===== src/rtl/seq_divider_pkg.sv =====
// Shared definitions for the sequential divider: FSM state encoding and the
// default operand width.
package seq_divider_pkg;

  localparam int DEFAULT_OPERAND_WIDTH = 32;

  typedef enum logic [1:0] {
    ST_IDLE = 2'd0,
    ST_CALC = 2'd1,
    ST_DONE = 2'd2
  } state_e;

endpackage


===== src/rtl/seq_divider_div_step.sv =====
// One restoring shift-subtract iteration on magnitudes.
// The incoming partial remainder is already shifted (it carries the current
// dividend bit in its LSB), so it can reach W+1 bits. If it is at least the
// divisor, the divisor is subtracted and the quotient bit is 1; otherwise it is
// kept. The kept value is always below the divisor, so W bits suffice for it.
// That value is shifted left again with the next dividend bit appended.
module seq_divider_div_step #(
  parameter int W = 32
) (
  input  logic [W:0]   rem_i,
  input  logic         dvd_bit_i,
  input  logic [W-1:0] dvs_i,
  output logic [W:0]   rem_o,
  output logic         q_bit_o
);

  logic         ge_s;
  logic [W-1:0] kept_s;

  // Compare, conditionally subtract, then shift in the next dividend bit.
  always_comb begin
    ge_s = (rem_i >= {1'b0, dvs_i});
    if (ge_s) begin
      kept_s = W'(rem_i - {1'b0, dvs_i});
    end else begin
      kept_s = rem_i[W-1:0];
    end
    rem_o   = {kept_s, dvd_bit_i};
    q_bit_o = ge_s;
  end

endmodule


===== src/rtl/seq_divider.sv =====
// Sequential radix-2 restoring divider supporting signed and unsigned
// division and remainder. It handles one request at a time and uses a
// valid/ready handshake on both request and response. A normal division takes
// OPERAND_WIDTH iterations. Divide-by-zero and signed overflow skip the
// iterations and go straight to the response.
module seq_divider
  import seq_divider_pkg::*;
#(
  parameter int OPERAND_WIDTH = DEFAULT_OPERAND_WIDTH
) (
  input  logic                     clk,
  input  logic                     rst,
  input  logic                     flush,
  input  logic                     req_valid,
  output logic                     req_ready,
  input  logic [OPERAND_WIDTH-1:0] op1,
  input  logic [OPERAND_WIDTH-1:0] op2,
  input  logic                     is_signed,
  input  logic                     want_rem,
  output logic                     rsp_valid,
  input  logic                     rsp_ready,
  output logic [OPERAND_WIDTH-1:0] result,
  output logic                     busy
);

  localparam int W  = OPERAND_WIDTH;
  localparam int CW = $clog2(W);
  localparam logic [CW-1:0] LAST_STEP = CW'(W - 1);
  localparam logic [W-1:0]  ZERO      = {W{1'b0}};
  localparam logic [W-1:0]  ALL_ONES  = {W{1'b1}};
  localparam logic [W-1:0]  MOST_NEG  = {1'b1, {(W-1){1'b0}}};

  state_e        state_q, state_d;
  logic [CW-1:0] cnt_q;
  logic [W:0]    rem_q;      // shifted partial remainder
  logic [W-1:0]  quo_q;      // remaining dividend bits out the top, quotient bits in the bottom
  logic [W-1:0]  dvs_q;      // divisor magnitude
  logic          neg_quo_q;  // negate the quotient at the end
  logic          neg_rem_q;  // negate the remainder at the end
  logic          want_rem_q;
  logic [W-1:0]  result_q;

  // Request decode: operand signs, magnitudes and special cases
  logic          accept_s;
  logic          div_zero_s;
  logic          sovf_s;
  logic          special_s;
  logic          a_neg_s;
  logic          b_neg_s;
  logic [W-1:0]  op1_mag_s;
  logic [W-1:0]  op2_mag_s;
  logic [W-1:0]  special_res_s;

  // Iteration datapath
  logic [W:0]    step_rem_s;
  logic          step_q_s;
  logic [W-1:0]  final_quo_s;
  logic [W-1:0]  final_rem_s;
  logic [W-1:0]  fixed_res_s;

  assign accept_s   = req_valid && (state_q == ST_IDLE);
  assign div_zero_s = (op2 == ZERO);
  assign sovf_s     = is_signed && (op1 == MOST_NEG) && (op2 == ALL_ONES);
  assign special_s  = div_zero_s || sovf_s;
  assign a_neg_s    = is_signed && op1[W-1];
  assign b_neg_s    = is_signed && op2[W-1];
  // The magnitude of the most negative value wraps to itself. As an unsigned
  // number that is the correct magnitude.
  assign op1_mag_s  = a_neg_s ? (ZERO - op1) : op1;
  assign op2_mag_s  = b_neg_s ? (ZERO - op2) : op2;

  // Divide by zero: quotient is all ones and remainder is the dividend.
  // Signed overflow: quotient is the dividend and remainder is zero.
  assign special_res_s = want_rem ? (div_zero_s ? op1 : ZERO)
                                  : (div_zero_s ? ALL_ONES : op1);

  seq_divider_div_step #(.W(W)) u_div_step (
    .rem_i     (rem_q),
    .dvd_bit_i (quo_q[W-1]),
    .dvs_i     (dvs_q),
    .rem_o     (step_rem_s),
    .q_bit_o   (step_q_s)
  );

  // On the last step the shifted-in LSB is padding, so the true remainder is
  // the upper W bits.
  assign final_quo_s = {quo_q[W-2:0], step_q_s};
  assign final_rem_s = step_rem_s[W:1];
  assign fixed_res_s = want_rem_q ? (neg_rem_q ? (ZERO - final_rem_s) : final_rem_s)
                                  : (neg_quo_q ? (ZERO - final_quo_s) : final_quo_s);

  // FSM state register
  always_ff @(posedge clk or posedge rst) begin
    if (rst) begin
      state_q <= ST_IDLE;
    end else begin
      state_q <= state_d;
    end
  end

  // FSM next-state logic; flush overrides every other transition
  always_comb begin
    state_d = state_q;
    case (state_q)
      ST_IDLE: begin
        if (req_valid) begin
          state_d = special_s ? ST_DONE : ST_CALC;
        end else begin
          state_d = ST_IDLE;
        end
      end
      ST_CALC: begin
        if (cnt_q == LAST_STEP) begin
          state_d = ST_DONE;
        end else begin
          state_d = ST_CALC;
        end
      end
      ST_DONE: begin
        if (rsp_ready) begin
          state_d = ST_IDLE;
        end else begin
          state_d = ST_DONE;
        end
      end
      default: state_d = ST_IDLE;
    endcase
    if (flush) begin
      state_d = ST_IDLE;
    end else begin
      state_d = state_d;
    end
  end

  // FSM outputs decoded from the state register
  always_comb begin
    req_ready = 1'b0;
    busy      = 1'b0;
    rsp_valid = 1'b0;
    case (state_q)
      ST_IDLE: req_ready = 1'b1;
      ST_CALC: busy      = 1'b1;
      ST_DONE: begin
        busy      = 1'b1;
        rsp_valid = 1'b1;
      end
      default: begin
        req_ready = 1'b0;
        busy      = 1'b0;
        rsp_valid = 1'b0;
      end
    endcase
  end

  // Datapath: capture operands on accept, iterate in CALC, latch the result
  always_ff @(posedge clk or posedge rst) begin
    if (rst) begin
      cnt_q      <= {CW{1'b0}};
      rem_q      <= {(W+1){1'b0}};
      quo_q      <= ZERO;
      dvs_q      <= ZERO;
      neg_quo_q  <= 1'b0;
      neg_rem_q  <= 1'b0;
      want_rem_q <= 1'b0;
      result_q   <= ZERO;
    end else if (!flush) begin
      case (state_q)
        ST_IDLE: begin
          if (accept_s) begin
            cnt_q      <= {CW{1'b0}};
            rem_q      <= {ZERO, op1_mag_s[W-1]};
            quo_q      <= {op1_mag_s[W-2:0], 1'b0};
            dvs_q      <= op2_mag_s;
            neg_quo_q  <= a_neg_s ^ b_neg_s;
            neg_rem_q  <= a_neg_s;
            want_rem_q <= want_rem;
            if (special_s) begin
              result_q <= special_res_s;
            end
          end
        end
        ST_CALC: begin
          rem_q <= step_rem_s;
          quo_q <= final_quo_s;
          if (cnt_q == LAST_STEP) begin
            cnt_q    <= {CW{1'b0}};
            result_q <= fixed_res_s;
          end else begin
            cnt_q <= cnt_q + CW'(1);
          end
        end
        default: begin
          cnt_q <= cnt_q;
        end
      endcase
    end
  end

  assign result = result_q;

endmodule

===== config.mk =====
export PLATFORM = ihp-sg13g2
export DESIGN_NAME = seq_divider
export DESIGN_NICKNAME = d
export VERILOG_FILES = /design/src/rtl/seq_divider_pkg.sv /design/src/rtl/seq_divider_div_step.sv /design/src/rtl/seq_divider.sv
export SDC_FILE = /design/constraint.sdc
export NUM_CORES = 1
export LEC_CHECK = 0
export ABC_CLOCK_PERIOD_IN_PS = 5300
export BUFFER_PORTS_ARGS = -buffer_cell sg13g2_buf_2
export CORE_ASPECT_RATIO = 0.6
export CORE_MARGIN = 20
export CORE_UTILIZATION = 58
export DETAILED_ROUTE_END_ITERATION = 8
export PLACE_DENSITY = 0.78
export SYNTH_ARGS = -nofsm -noshare
export SYNTH_HDL_FRONTEND = slang
export SYNTH_HIERARCHICAL = 1
export SYNTH_SLANG_ARGS = --single-unit
export TNS_END_PERCENT = 5

===== constraint.sdc =====
create_clock -name clk -period 5.3 [get_ports clk]
set_input_delay 1.06 -clock clk [delete_from_list [all_inputs] [get_ports clk]]
set_output_delay 1.06 -clock clk [all_outputs]
set_load 0.03 [all_outputs]

==> results.tsv, run 1 <==
stage	metric	value	unit
cells_and_area	insertedDiodeCount	0	
cells_and_area	finish.utilization	65.6	%
detailed_routing	metal2_length	23600	µm
critical_path	crit_path_start_kind	flop	
clock_network	master_cell_of_the_clock_root_buffer	sg13g2_buf_8	
grt	grt_antenna_before_repair	0	
power	p_leak	894	nW
cells_and_area	layout-drive-gt1-share	10.8	%
floorplan	num_io_pins	106	
min_path	worst_hold_path.num_cells	2	
critical_path	worstPathRequired	5550	ps
placed_design	placement.cell_area	0.0219	mm²
clock_network	cts_resized	0	
detailed_routing	detailroute.wirelength.metal3	28900	µm
synthesis	synth.lib_cells_used.distinct	39	
critical_path	cp_slowest_stage_delay	390	ps
floorplan	core_area	0.0357	mm²
detailed_routing	via_count	12110	
clock_network	clk_pin_slew	30	ps
floorplan	die_width	289	µm
clock_network	tritoncts	done	
timing	rsz0062_at_grt	false	
critical_path	path_cells	nor2b_1 > nor4_2 > nand3_1 > a221oi_1 > or4_1 > o21ai_1 > nand4_1 > and4_2 > a21o_2 > buf_1 > buf_1 > nand3_1 > xnor2_1 > nor4_1 > and4_1 > nand3_1 > o21ai_1 > xnor2_1 > a221oi_1 > a21oi_1	
clock_network	clock_sinks	139	
critical_path	worstPathArrival	4410	ps
synthesis	synth.top_cell.area_share	31.5	%
detailed_routing	drtPass1Iterations	7	
grt	first_global_vias	11929	
power	switching_part_of_the_total_power	30.1	%
power	power.share.combinational	25.7	%
detailed_routing	remaining_drc_errors	0	
floorplan	placement_rows	38	
critical_path	worst_r2r_path_depth	20	
clock_network	cts.repair_timing.setup_buffer_count	0	
timing	normalized_max_slew_margin	80.9	%
synthesis	flop_and_latch_count_out_of_synthesis	139	
detailed_routing	dr.first_iter.drc_count	848	
status	outcome	finished, violations left	
grt	first_pass_grt_wire_length	84300	µm
run	maxCapViolations	0	
critical_path	critical_path.top_delay_family	simple AND/OR/NAND/NOR gates	
grt	grt_max_degree	17	
cells_and_area	multiInputGateArea	0.0128	mm²
detailed_routing	totalWireLength	55500	µm
floorplan	die_y	189	µm
critical_path	timing.critical_path.buf_inv	2	
detailed_routing	routed_wire_length_per_instance	32.0	µm
grt	grt_total_usage	13.1	%
detailed_routing	drt-vias-per-instance	6.99	
timing	setup_tns_after_final_layout	0	ps
timing	maxClockFrequency	0.240	GHz
synthesis	synth-seq-area-share	31.5	%
critical_path	critical-path-top-cell-by-count	sg13g2_nand3_1	
power	p_switching	1.27	mW
critical_path	critical_path_class	reg2reg	
synthesis	synth.top_cells.by_area	sg13g2_dfrbpq_1, sg13g2_xnor2_1, sg13g2_o21ai_1	
timing	min_period	4160	ps
clock_network	clock_network_latency_to_the_later_pin_of_the_worst_skew_pair	380	ps
power	power-per-cell-area	181	mW/mm²
grt	global_route.overflow_total	0	
timing	report.final.slew_viol_count	0	
placed_design	placement.setup.worst_slack	1340	ps
placed_design	finalWeightedCongestion	0.547	
cells_and_area	nFillCells	1868	
synthesis	synth-main-ff-cell	sg13g2_dfrbpq_1	
power	cell_internal_pwr	2.97	mW
clock_network	cts_max_path_buffers	3	
cells_and_area	nets	1795	
power	irDropWorstVdd	4.97	mV
power	power.share.sequential	43.3	%
timing	final.setup_skew	8.19	ps
critical_path	critical_path_depth	20	
critical_path	crit_path_top_delay_cell	sg13g2_nor4_1	
min_path	worst_hold_path_type	reg2reg	
timing	timing.final.setup_violations	0	
synthesis	synth.avg_cell_area	13.5	µm²
clock_network	cts_made_buffers	49	
cells_and_area	post-route-cell-area	0.0234	mm²
timing	finalWorstSetupSlack	1140	ps
critical_path	critical_path_peak_fanout	8	
detailed_routing	top_layer	Metal5	
placed_design	number_of_port_buffers	105	
power	clock_power_share	30.9	%
floorplan	die_area	0.0548	mm²
cells_and_area	synthToLayoutAreaGrowth	8.48	%
floorplan	floorplan.initialDensity	60.5	%
status	violated_checks	max-fanout violations	
synthesis	synthDominantAreaCellType	sg13g2_dfrbpq_1	
detailed_routing	route.antenna.remaining_nets	0	
synthesis	synth_warnings	4	
timing	worstMarginPinSlew	479	ps
synthesis	synth.cell_area	0.0216	mm²
floorplan	n_tap_cell	0	
synthesis	number_of_nets_in_the_synthesized_netlist	1666	
detailed_routing	dr_wl_metal4	2690	µm
cells_and_area	final-seq-area	0.00681	mm²
clock_network	htree_levels	5	
timing	drv_fanout	1	
timing	min_period_over_period	78.5	%
placed_design	dp.final_hpwl	44300	µm
power	overall_power	4.24	mW
synthesis	synthCells	1595	
critical_path	setup.worst_path.end_class	flop	
timing	final_hold_viol_count	0	
clock_network	cts_hold_repair.buffers	0	
==> Yosys cell counts (29+ instances only) <==
cell type	number
sg13g2_o21ai_1	154
sg13g2_dfrbpq_1	139
sg13g2_nand2_1	134
sg13g2_a21oi_1	127
sg13g2_xnor2_1	123
sg13g2_nor2_1	110
sg13g2_buf_1	95
sg13g2_inv_1	90
sg13g2_nand3_1	62
sg13g2_xor2_1	62
sg13g2_a22oi_1	56
sg13g2_nor3_1	55
sg13g2_nor2b_1	51
sg13g2_nand2b_1	38
sg13g2_nand4_1	35
sg13g2_a221oi_1	29
==> power by group through the flow <==
stage / registers (mW) / clock network (mW) / logic, mW
2_1_floorplan: 1.76 / 0 / 0.836
3_3_place_gp: 1.83 / 0 / 1.01
3_5_place_dp: 1.84 / 0 / 1.04
4_1_cts: 1.83 / 1.30 / 1.06
5_1_grt: 1.85 / 1.35 / 1.18
6_report: 1.84 / 1.31 / 1.09
==> worst register-to-register path, stage by stage (launching register included) <==
cell	delay (ps)
sg13g2_dfrbpq_1	270
sg13g2_nor2b_1	150
sg13g2_nor4_2	240
sg13g2_nand3_1	150
sg13g2_a221oi_1	140
sg13g2_or4_1	260
sg13g2_o21ai_1	190
sg13g2_nand4_1	80
sg13g2_and4_2	220
sg13g2_a21o_2	150
sg13g2_buf_1	150
sg13g2_buf_1	220
sg13g2_nand3_1	140
sg13g2_xnor2_1	240
sg13g2_nor4_1	390
sg13g2_and4_1	300
sg13g2_nand3_1	200
sg13g2_o21ai_1	160
sg13g2_xnor2_1	100
sg13g2_a221oi_1	190
sg13g2_a21oi_1	100
==> cell families after synthesis <==
kind of cell           count (synthesis)  share of synthesized area (%)
AND/OR/NAND/NOR                      615                           26.2
AO/OA/AOI/OAI                        396                           18.4
buffers and inverters                235                           9.41
XOR/XNOR                             185                           12.4
flip-flops                           139                           31.5
multiplexers                          25                           2.10
==> cell type report <==
cell class                 instances  area share, %
clock buffer                      49           6.42
timing repair buffer             221           7.66
inverter                          92           2.15
multi-input combinational       1221           54.4
clock inverter                    11          0.256
sequential                       139           29.1
==> stage by stage <==
stage               instances  hold slack, ps
floorplan                1595             260
global placement         1673             278
detailed placement       1673             288
CTS                      1733             291
global route             1733             307
finish                   1733             288
==> routing by layer <==
| metal | vias to the layer above | track usage, % |
|---|---|---|
| Metal5 | - | 0.125 |
| Metal4 | 23 | 0.388 |
| Metal3 | 555 | 24.8 |
| Metal2 | 5682 | 27.2 |
| Metal1 | 5850 | - |
==> worst paths after layout <==
| path | startpoint | slack, ps | to |
|---|---|---|---|
| worst min-delay path | result[16] | 290 | result[16] |
| min in group asynchronous | rst | 1110 | state_q[0] |
| worst min register to register | result[16] | 290 | result[16] |
| worst max register to register | rem_q[12] | 1140 | result[31] |
| max in group asynchronous | rst | 3030 | result[4] |
| worst max-delay path | rem_q[12] | 1140 | result[31] |
==> state kept, by name (all words and copies together) (netlist names) <==
register    flops
cnt_q           5
dvs_q          32
neg_quo_q       1
neg_rem_q       1
quo_q          32
rem_q          33
result         32
state_q         2
want_rem_q      1
==> cell usage in the layout, fill, tap and decap left out, types with 51 or more instances in the layout <==
cell type,instances
sg13g2_a22oi_1,56
sg13g2_nand2_1,134
sg13g2_a21oi_1,127
sg13g2_o21ai_1,154
sg13g2_nor2_1,110
sg13g2_nor2b_1,51
sg13g2_xnor2_1,123
sg13g2_buf_2,105
sg13g2_nor3_1,55
sg13g2_xor2_1,62
sg13g2_nand3_1,62
sg13g2_dfrbpq_1,139
sg13g2_buf_1,116
sg13g2_inv_1,101
No activity file was read; power rests on OpenSTA's default activity.
==> run 2, diff against run 1 <==
--- a/config.mk
+++ b/config.mk
@@ -5,13 +5,14 @@
 export SDC_FILE = /design/constraint.sdc
 export NUM_CORES = 1
 export LEC_CHECK = 0
-export ABC_CLOCK_PERIOD_IN_PS = 5300
+export ABC_AREA = 1
+export ABC_CLOCK_PERIOD_IN_PS = 3500
 export BUFFER_PORTS_ARGS = -buffer_cell sg13g2_buf_2
 export CORE_ASPECT_RATIO = 0.6
 export CORE_MARGIN = 20
-export CORE_UTILIZATION = 58
+export CORE_UTILIZATION = 56
 export DETAILED_ROUTE_END_ITERATION = 8
-export PLACE_DENSITY = 0.78
+export PLACE_DENSITY = 0.79
 export SYNTH_ARGS = -nofsm -noshare
 export SYNTH_HDL_FRONTEND = slang
 export SYNTH_HIERARCHICAL = 1
==> constraint.sdc (replaced) <==
create_clock -name clk -period 3.5 [get_ports clk]
set_input_delay 0.7 -clock clk [delete_from_list [all_inputs] [get_ports clk]]
set_output_delay 0.7 -clock clk [all_outputs]
set_load 0.03 [all_outputs]
==> results.tsv, run 2 <==
stage	metric	value	unit	change
synthesis	synth.cells.most_frequent	sg13g2_nand2_1, sg13g2_o21ai_1, sg13g2_a21oi_1		
clock_network	cts_made_buffers	49		unchanged
status	outcome	finished, violations left		
synthesis	synth-seq-area-share	32.7	%	+1.2 points
timing	maxClockFrequency	0.218	GHz	-9.1%
floorplan	floorplan.initialDensity	58.3	%	-2.1 points
grt	first_pass_grt_wire_length	76700	µm	-9.0%
timing	rsz0062_at_grt	true		
cells_and_area	post-route-cell-area	0.0247	mm²	+5.3%
synthesis	flop_and_latch_count_out_of_synthesis	139		unchanged
cells_and_area	nets	2162		+20%
synthesis	synth.top_cells.by_area	sg13g2_dfrbpq_1, sg13g2_nand2_1, sg13g2_o21ai_1		
detailed_routing	drtPass1Iterations	5		-2
cells_and_area	most_frequent_cells_in_the_layout	sg13g2_buf_1, sg13g2_nand2_1, sg13g2_o21ai_1, sg13g2_inv_1, sg13g2_a21oi_1		
cells_and_area	nFillCells	1815		-2.8%
floorplan	n_tap_cell	0		unchanged
floorplan	die_width	289	µm	-0.12%
placed_design	finalWeightedCongestion	0.482		-12%
critical_path	crit_path_top_delay_cell	sg13g2_dfrbpq_1		
synthesis	synth.avg_cell_area	12.2	µm²	-9.8%
critical_path	crit_path_start_kind	flop		
synthesis	synthCells	1703		+6.8%
clock_network	clock_network_latency_to_the_later_pin_of_the_worst_skew_pair	380	ps	about the same
critical_path	worstPathArrival	4830	ps	+420 ps
synthesis	synth_warnings	4		unchanged
grt	global_route.overflow_total	0		unchanged
cells_and_area	insertedDiodeCount	0		unchanged
synthesis	synthDominantAreaCellType	sg13g2_dfrbpq_1		
synthesis	synth.lib_cells_used.distinct	32		-18%
detailed_routing	totalWireLength	48200	µm	-13%
critical_path	setup.worst_path.end_class	flop		
synthesis	top_count_cell_post_synth	sg13g2_nand2_1		
detailed_routing	dr.first_iter.drc_count	747		-12%
clock_network	htree_levels	5		unchanged
status	violated_checks	max-fanout violations, negative setup slack		
floorplan	placement_rows	38		unchanged
floorplan	core_area	0.0356	mm²	-0.19%
cells_and_area	finish.utilization	69.2	%	+3.6 points
critical_path	critical-path-top-cell-by-count	sg13g2_nand2_2		
timing	fin_hold_ws	290	ps	+2.30 ps
timing	normalized_max_slew_margin	89.2	%	+8.3 points
floorplan	num_io_pins	106		unchanged
grt	first_global_vias	12223		+2.5%
cells_and_area	top_register	rem_q		
detailed_routing	route.antenna.remaining_nets	0		unchanged
clock_network	tritoncts	done		
synthesis	synth-main-ff-cell	sg13g2_dfrbpq_1		
detailed_routing	drt-vias-per-instance	6.01		-14%
critical_path	worst_r2r_path_depth	56		+180%
timing	drv_fanout	1		unchanged
critical_path	critical_path_peak_fanout	6		-2
min_path	worst_hold_path.num_cells	2		unchanged
detailed_routing	routed_wire_length_per_instance	23.0	µm	-28%
timing	finalWorstSetupSlack	-1080	ps	-2220 ps
detailed_routing	remaining_drc_errors	0		unchanged
timing	min_period_over_period	131	%	+52 points
power	p_leak	834	nW	-6.6%
critical_path	critical_path_class	reg2reg		
cells_and_area	layout-drive-gt1-share	13.3	%	+2.4 points
grt	grt_total_usage	11.4	%	-1.7 points
grt	grt_max_degree	17		unchanged
placed_design	dp.final_hpwl	38100	µm	-14%
placed_design	number_of_port_buffers	105		unchanged
floorplan	die_area	0.0547	mm²	-0.23%
power	irDropWorstVdd	10.5	mV	+110%
cells_and_area	synthToLayoutAreaGrowth	18.6	%	
clock_network	clock_sinks	139		unchanged
synthesis	synth.top_cell.area_share	32.7	%	+1.2 points
critical_path	worstPathRequired	3750	ps	-1800 ps
timing	final_hold_viol_count	0		unchanged
timing	setup_tns_after_final_layout	-18460	ps	-18,460 ps
placed_design	placement.cell_area	0.0229	mm²	+4.8%
critical_path	cp_slowest_stage_delay	190	ps	-200 ps
timing	min_period	4580	ps	+417 ps
run	maxCapViolations	0		unchanged
timing	report.final.slew_viol_count	0		unchanged
timing	worstMarginPinSlew	271	ps	-208 ps
cells_and_area	final_common_cell	sg13g2_buf_1		
cells_and_area	largest_reg_flops	33		unchanged
timing	timing.final.setup_violations	31		+31
power	power-per-cell-area	244	mW/mm²	+35%
clock_network	cts_max_path_buffers	3		unchanged
grt	grt_antenna_before_repair	0		unchanged
floorplan	die_y	189	µm	-0.11%
timing	final.setup_skew	9.06	ps	+0.871 ps
synthesis	synth.cell_area	0.0208	mm²	-3.7%
min_path	worst_hold_path_type	reg2reg		
clock_network	clk_pin_slew	30	ps	about the same
synthesis	number_of_nets_in_the_synthesized_netlist	1774		+6.5%
detailed_routing	via_count	12617		+4.2%
clock_network	master_cell_of_the_clock_root_buffer	sg13g2_buf_8		
-- run 2: path summary, 6_finish.rpt --
kind	start	slack, ps	endpoint
max reg2reg	rem_q[1]	-1080	result[25]
min in group asynchronous	rst	700	rem_q[27]
min	result[8]	290	result[8]
min reg2reg	result[8]	290	result[8]
max in group asynchronous	rst	2010	quo_q[4]
max	rem_q[1]	-1080	result[25]
-- run 2: power by group --
part | internal, mW | switching [mW]
combinational | 0.524 | 0.877
clock | 1.36 | 0.615
sequential | 2.51 | 0.129
total | 4.40 | 1.62
-- run 2: worst max-delay path, delay by kind of cell, from the launching register on --
family | cells | cell delay (ps)
DFF | 1 | 190
and+or+nand+nor | 47 | 3470
xor gates and xnor gates | 1 | 100
AOI/OAI and AO/OA | 4 | 370
buffers and inverters | 4 | 330
-- run 2: area by class of cell --
| cell class | count | area [µm²] | area share (%) |
|---|---|---|---|
| Inverter | 202 | 1120 | 4.54 |
| Clock inverter | 11 | 59.9 | 0.243 |
| Clock buffer | 49 | 1500 | 6.10 |
| Multi-Input combinational cell | 1274 | 11800 | 47.8 |
| Sequential cell | 139 | 6810 | 27.6 |
| Timing Repair Buffer | 425 | 3390 | 13.7 |
-- run 2: logic make-up (layout without fill, tap and decap cells) --
kind of cell | Yosys count | count (layout) | synth area share [%]
buffers and inverters | 290 | 687 | 10.8
AOI/OAI and AO/OA | 428 | 428 | 18.9
xor gates and xnor gates | 96 | 96 | 6.70
muxes | 1 | 1 | 0.0873
DFF | 139 | 139 | 32.7
and+or+nand+nor | 749 | 749 | 30.8
-- run 2: layer usage --
layer / global-route usage (%) / up-vias / part of all wire [%] / routed length [µm]
Metal5: 0 / - / 0.089 / 43
Metal1: - / 6445 / - / -
Metal2: 28.7 / 5675 / 52 / 25200
Metal4: 0.0951 / 5 / 4.9 / 2360
Metal3: 18.1 / 492 / 43 / 20700
-- run 2: repair_timing --
item                       CTS  global route
setup buffers                1            12
pin swaps                   11            14
hold buffers                 0             0
setup endpoints to repair   31            52
gates resized for setup     11            10
-- run 2: through the flow --
stage	setup slack [ps]	power (mW)	cells
after detailed placement	-929	4.00	2027
after CTS	-945	5.99	2088
after floorplan	-672	3.55	1703
after global routing	-1510	6.27	2100
after global placement	-640	3.95	2027
final	-1080	6.02	2100
